### src/rtl/rr_onehot_arbiter.sv
// rr_onehot_arbiter
//   Round-robin arbiter for 2**N requesters. It gives a registered one-hot
//   grant together with the matching binary index. A grant stays with its
//   owner until one of these happens: the owner pulses done, the owner drops
//   its request, or the hold timeout runs out. On a release the next winner
//   takes over at the same edge, so no bubble cycle is inserted.
//
// Ports
//   clk          rising-edge clock
//   rst          synchronous active-high reset
//   req          [2**N] level-sensitive request vector
//   done         current owner releases this cycle (ignored when idle)
//   grant_onehot [2**N] one-hot grant, all zeros when no grant is active
//   grant_idx    [N]    binary index of the owner (valid with grant_valid)
//   grant_valid         a grant is active
//   timeout             one-cycle pulse after a release forced by the timeout
module rr_onehot_arbiter #(
  parameter int N        = 2,
  parameter int MAX_HOLD = 16
) (
  input  logic            clk,
  input  logic            rst,
  input  logic [2**N-1:0] req,
  input  logic            done,
  output logic [2**N-1:0] grant_onehot,
  output logic [N-1:0]    grant_idx,
  output logic            grant_valid,
  output logic            timeout
);

  localparam int NR = 2**N;
  // hold_cnt only needs to count 0..MAX_HOLD-1
  localparam int             CW        = (MAX_HOLD > 2) ? $clog2(MAX_HOLD) : 1;
  localparam logic [CW-1:0]  HOLD_LAST = CW'((MAX_HOLD > 0) ? MAX_HOLD - 1 : 0);
  localparam logic           TO_EN     = (MAX_HOLD != 0);

  typedef enum logic {IDLE, BUSY} state_t;

  state_t         state, state_n;
  logic [N-1:0]   last_idx, last_n;
  logic [CW-1:0]  hold_cnt, cnt_n;
  logic [NR-1:0]  oh_n;
  logic [N-1:0]   idx_n;
  logic           vld_n, to_n;

  // The search pointer is the previous owner. While busy, that is the
  // current owner: on a release, last_idx picks up grant_idx at the same
  // edge, so the search has to start from the new value already.
  logic [N-1:0]   base, win;
  logic           found;

  assign base = (state == BUSY) ? grant_idx : last_idx;

  // Rotating priority: base+1 comes first and base itself comes last (wrap
  // is implicit in N-bit arithmetic). The previous owner therefore wins only
  // when it is the sole requester.
  always_comb begin
    found = 1'b0;
    win   = '0;
    for (int o = 1; o <= NR; o++) begin
      if (!found && req[N'(base + N'(o))]) begin
        found = 1'b1;
        win   = N'(base + N'(o));
      end
    end
  end

  logic rel_drop, rel_exp, rel;
  assign rel_drop = ~req[grant_idx];
  assign rel_exp  = TO_EN & (hold_cnt == HOLD_LAST);
  assign rel      = done | rel_drop | rel_exp;

  always_comb begin
    state_n = state;
    last_n  = last_idx;
    cnt_n   = hold_cnt;
    idx_n   = grant_idx;
    oh_n    = grant_onehot;
    vld_n   = grant_valid;
    to_n    = 1'b0;
    case (state)
      IDLE: begin
        if (found) begin
          state_n = BUSY;
          idx_n   = win;
          oh_n    = {{(NR-1){1'b0}}, 1'b1} << win;
          vld_n   = 1'b1;
          cnt_n   = '0;
        end
      end
      BUSY: begin
        if (rel) begin
          last_n = grant_idx;
          // Timeout is flagged only when expiry is the sole release cause.
          to_n   = rel_exp & ~done & ~rel_drop;
          if (found) begin
            idx_n = win;
            oh_n  = {{(NR-1){1'b0}}, 1'b1} << win;
            cnt_n = '0;
          end else begin
            // grant_idx keeps its stale value while idle
            state_n = IDLE;
            vld_n   = 1'b0;
            oh_n    = '0;
          end
        end else begin
          cnt_n = hold_cnt + 1'b1;
        end
      end
      default: state_n = IDLE;
    endcase
  end

  always_ff @(posedge clk) begin
    if (rst) begin
      state        <= IDLE;
      last_idx     <= '1;   // first search begins at requester 0
      hold_cnt     <= '0;
      grant_idx    <= '0;
      grant_onehot <= '0;
      grant_valid  <= 1'b0;
      timeout      <= 1'b0;
    end else begin
      state        <= state_n;
      last_idx     <= last_n;
      hold_cnt     <= cnt_n;
      grant_idx    <= idx_n;
      grant_onehot <= oh_n;
      grant_valid  <= vld_n;
      timeout      <= to_n;
    end
  end

endmodule

### config.mk
export PLATFORM = ihp-sg13g2
export DESIGN_NAME = rr_onehot_arbiter
export DESIGN_NICKNAME = d
export VERILOG_FILES = /design/src/rtl/rr_onehot_arbiter.sv
export SDC_FILE = /design/constraint.sdc
export NUM_CORES = 1
export LEC_CHECK = 0
export BUFFER_PORTS_ARGS = -buffer_cell sg13g2_buf_2
export CAP_MARGIN = 20
export CORE_MARGIN = 22
export CORE_UTILIZATION = 35
export DETAILED_ROUTE_END_ITERATION = 8
export PLACE_DENSITY = 0.65
export SLEW_MARGIN = 40
export SYNTH_ARGS = -nofsm -noshare
export SYNTH_HDL_FRONTEND = slang
export SYNTH_SLANG_ARGS = --single-unit
### constraint.sdc
create_clock -name clk -period 1.2 [get_ports clk]
set_clock_uncertainty 0.05 [all_clocks]
set_input_delay 0.06 -clock clk [delete_from_list [all_inputs] [get_ports clk]]
set_output_delay 0.06 -clock clk [all_outputs]
set_load 0.02 [all_outputs]
==> out/qor.tcl <==
set qor(syn_area_per_cell_um2) 16.2
set qor(p_leak_nw) 152
set qor(synthesis.instances) 98
set qor(cp_cell_sequence) {mux4_1 > and4_2 > nand2b_2 > or3_1 > a21oi_2}
set qor(status) {completed}
set qor(critical_path.top_delay_family) {simple AND/OR/NAND/NOR gates}
set qor(metal4_wirelength_um) 70
set qor(timing_hold_violations_final) 0
set qor(ant_nets) 0
set qor(clock_tree.root_cell) {buf_2}
set qor(synth-seq-area-share_pct) 46.2
set qor(worst_ep_arrival_time_ns) 1.19
set qor(finalSetupViolations) 0
set qor(cts_inserted_buffers) 5
set qor(worstPathBufferInverterCount) 0
set qor(std_cell_rows) 17
set qor(wirelength_metal2_mm) 1.70
set qor(design.portCount) 15
set qor(first_pass_iters) 4
set qor(power_switching_share_pct) 20.6
set qor(netlist-cell-type-count) 30
set qor(synth.area.mux_share_pct) 7.18
set qor(place.detailed.instances) 133
set qor(slew_headroom_pct) 93.3
set qor(drive_above_1_share_pct) 21.8
set qor(coreArea_um2) 4320
set qor(placement.io_buffers) 14
set qor(worstMarginPinSlew_ns) 0.169
set qor(finish.utilization_pct) 46.0
set qor(rsz0062_at_grt) {true}
set qor(route.vias.total) 768
set qor(clock_pin_transition_on_the_worst_setup_and_hold_timing_paths_ns) 0.05
set qor(final_cell_count_no_fill) 147
set qor(drc_violation_count_after_routing) 0
set qor(htree_levels) 2
set qor(cellPowerDensity_nw_per_um2) 586
set qor(grt.overflow.total) 0
set qor(track_usage_pct) 3.70
set qor(worst_setup_path_start_kind) {register}
set qor(final_period_minus_worst_setup_slack_ns) 1.18
set qor(place.detailed.hpwl_mm) 2.39
set qor(critical-path-slowest-cell) {mux4_1}
set qor(drt_iter0_drc) 58
set qor(synth-xor-area-share_pct) 0
set qor(fanout_violations) 0
set qor(power_switching_w) 0.000240
set qor(yosys.area_share.simple_pct) 29.1
set qor(pin_count_of_the_biggest_net_entering_global_routing) 9
set qor(routabilityCongestion) 0.479
set qor(synthesis.area_um2) 1590
set qor(timing.setup.critical_path_class) {reg2reg}
set qor(synth_comb_area_leader) {simple AND/OR/NAND/NOR gates}
set qor(grt_pass1_wl_mm) 4.92
set qor(antenna_cells_inserted) 0
set qor(chipHeight_um) 111
set qor(first_global_vias) 796
set qor(end_kind) {register}
set qor(avgRoutedWirePerCell_um) 20.5
set qor(max_ir_drop_vdd_uv) 6940
set qor(hold_path.class) {in2reg}
set qor(initial_core_util_pct) 36.8
set qor(internal_power_w) 0.000924
set qor(ys.flop_type) {dfrbpq_1}
set qor(tns_ns) 0
set qor(n_tap_cell) 0
set qor(final_common_cell) {buf_2}
set qor(route.metal3.wl_mm) 1.24
set qor(critical_path.max_fanout) 7
set qor(grt_antenna_before_repair) 0
set qor(cts.sinks) 15
set qor(clock_power_share_pct) 18.7
set qor(share_seq_of_total_power_pct) 63.1
set qor(vias_per_cell) 5.22
set qor(max_stage_delay_ns) 0.27
set qor(nNetsFinal) 153
set qor(mostFrequentLayoutCells) {buf_2, buf_1, tiehi}
set qor(tritoncts) {built}
set qor(area_delta_synth_final_pct) 24.7
set qor(critical_path_required_ns) 1.21
set qor(highest_layer) {Metal4}
set qor(final.period_utilization_pct) 98.4
set qor(synth-warning-count) 1
set qor(synth_compound_area_share_pct) 12.2
set qor(maximum_operating_frequency_mhz) 847
set qor(cap_violations) 0
set qor(cts.path.max_buffers) 2
set qor(finalWirelength_mm) 3.01
set qor(slew_violations) 0
set qor(die_w_um) 111
set qor(clock_latency_ns) 0.19
set qor(synth.ff_latch_count) 15
set qor(floorplan.die_area_um2) 12400
set qor(p_comb_share_pct) 18.2
-- final cells by class --
class	instances	area (µm²)
clock buffers	7	59.9
fillers	276	2330
clock inverters	1	5.44
flip-flops and latches	15	738
inverters	6	32.7
multi-input cells	73	784
repair buffers	30	256
tie cells	15	109
-- per-stage QoR --
| step | instance area, µm² | power [W] | hold WS, ns | worst slack [ns] |
|---|---|---|---|---|
| finish | 1980 | 0.00116 | 0.0426 | 0.0193 |
| global route | 1980 | 0.00123 | 0.0416 | -0.0481 |
| CTS | 1940 | 0.00117 | 0.0317 | 0.000977 |
| detailed placement | 1850 | 0.000941 | 0.203 | -0.00858 |
| global placement | 1850 | 0.000937 | 0.202 | -0.00830 |
| floorplan | 1690 | 0.000874 | 0.0627 | 0.0344 |
-- final timing paths --
kind | startpoint | endpoint | slack [ns] | depth (start not counted)
setup / recovery | grant_idx[1] | grant_onehot[1] | 0.02 | 5
hold / removal | done | timeout | 0.04 | 4
setup reg to reg | grant_idx[1] | grant_onehot[1] | 0.02 | 5
hold reg to reg | grant_onehot[0] | grant_onehot[0] | 0.25 | 2
-- power by group through the flow --
| stage | logic, W | clock network, W | registers, W |
|---|---|---|---|
| 6_report | 0.000212 | 0.000218 | 0.000734 |
| 5_1_grt | 0.000236 | 0.000257 | 0.000736 |
| 2_1_floorplan | 0.000123 | 0 | 0.000751 |
| 3_5_place_dp | 0.000197 | 0 | 0.000744 |
| 3_3_place_gp | 0.000194 | 0 | 0.000743 |
| 4_1_cts | 0.000203 | 0.000233 | 0.000734 |
-- metal layers --
metal | vias to the layer above | track usage, %
Metal1 | 434 | -
Metal3 | 11 | 5.70
Metal5 | - | 0
Metal2 | 323 | 9.61
Metal4 | 0 | 0
-- cell families after synthesis --
family,after synthesis
and+or+nand+nor,49
muxes,5
buffers and inverters,9
AOI/OAI and AO/OA,19
DFF,15
other,1
-- synth_stat cells, types with 3 or more instances --
library cell | count | area share [%]
a221oi_1 | 3 | 2.7
a21oi_1 | 13 | 7.4
or2_1 | 6 | 3.4
nand2b_1 | 5 | 2.9
nor2b_1 | 5 | 2.9
nor2_1 | 5 | 2.3
inv_1 | 6 | 2.1
nand2_1 | 13 | 5.9
dfrbpq_1 | 15 | 46
-- what timing repair did --
action	in CTS	in global routing
setup buffers	1	4
pin swaps	1	5
hold buffers	1	0
setup endpoints to repair	3	10
hold endpoints to repair	1	0
resized for setup	0	4
-- tightest hold or removal path, cell delays in order --
cell and delay, ns:
buf_2 0.05, inv_1 0.05, nand2_1 0.04, nor4_1 0.04
-- flip-flops by register name, summed over array words and instances, names as in the netlist --
register	cells
state	1
grant_valid	1
hold_cnt	4
timeout	1
grant_idx	2
last_idx	2
grant_onehot	4
Note: power is estimated with default switching activity, not from simulation.
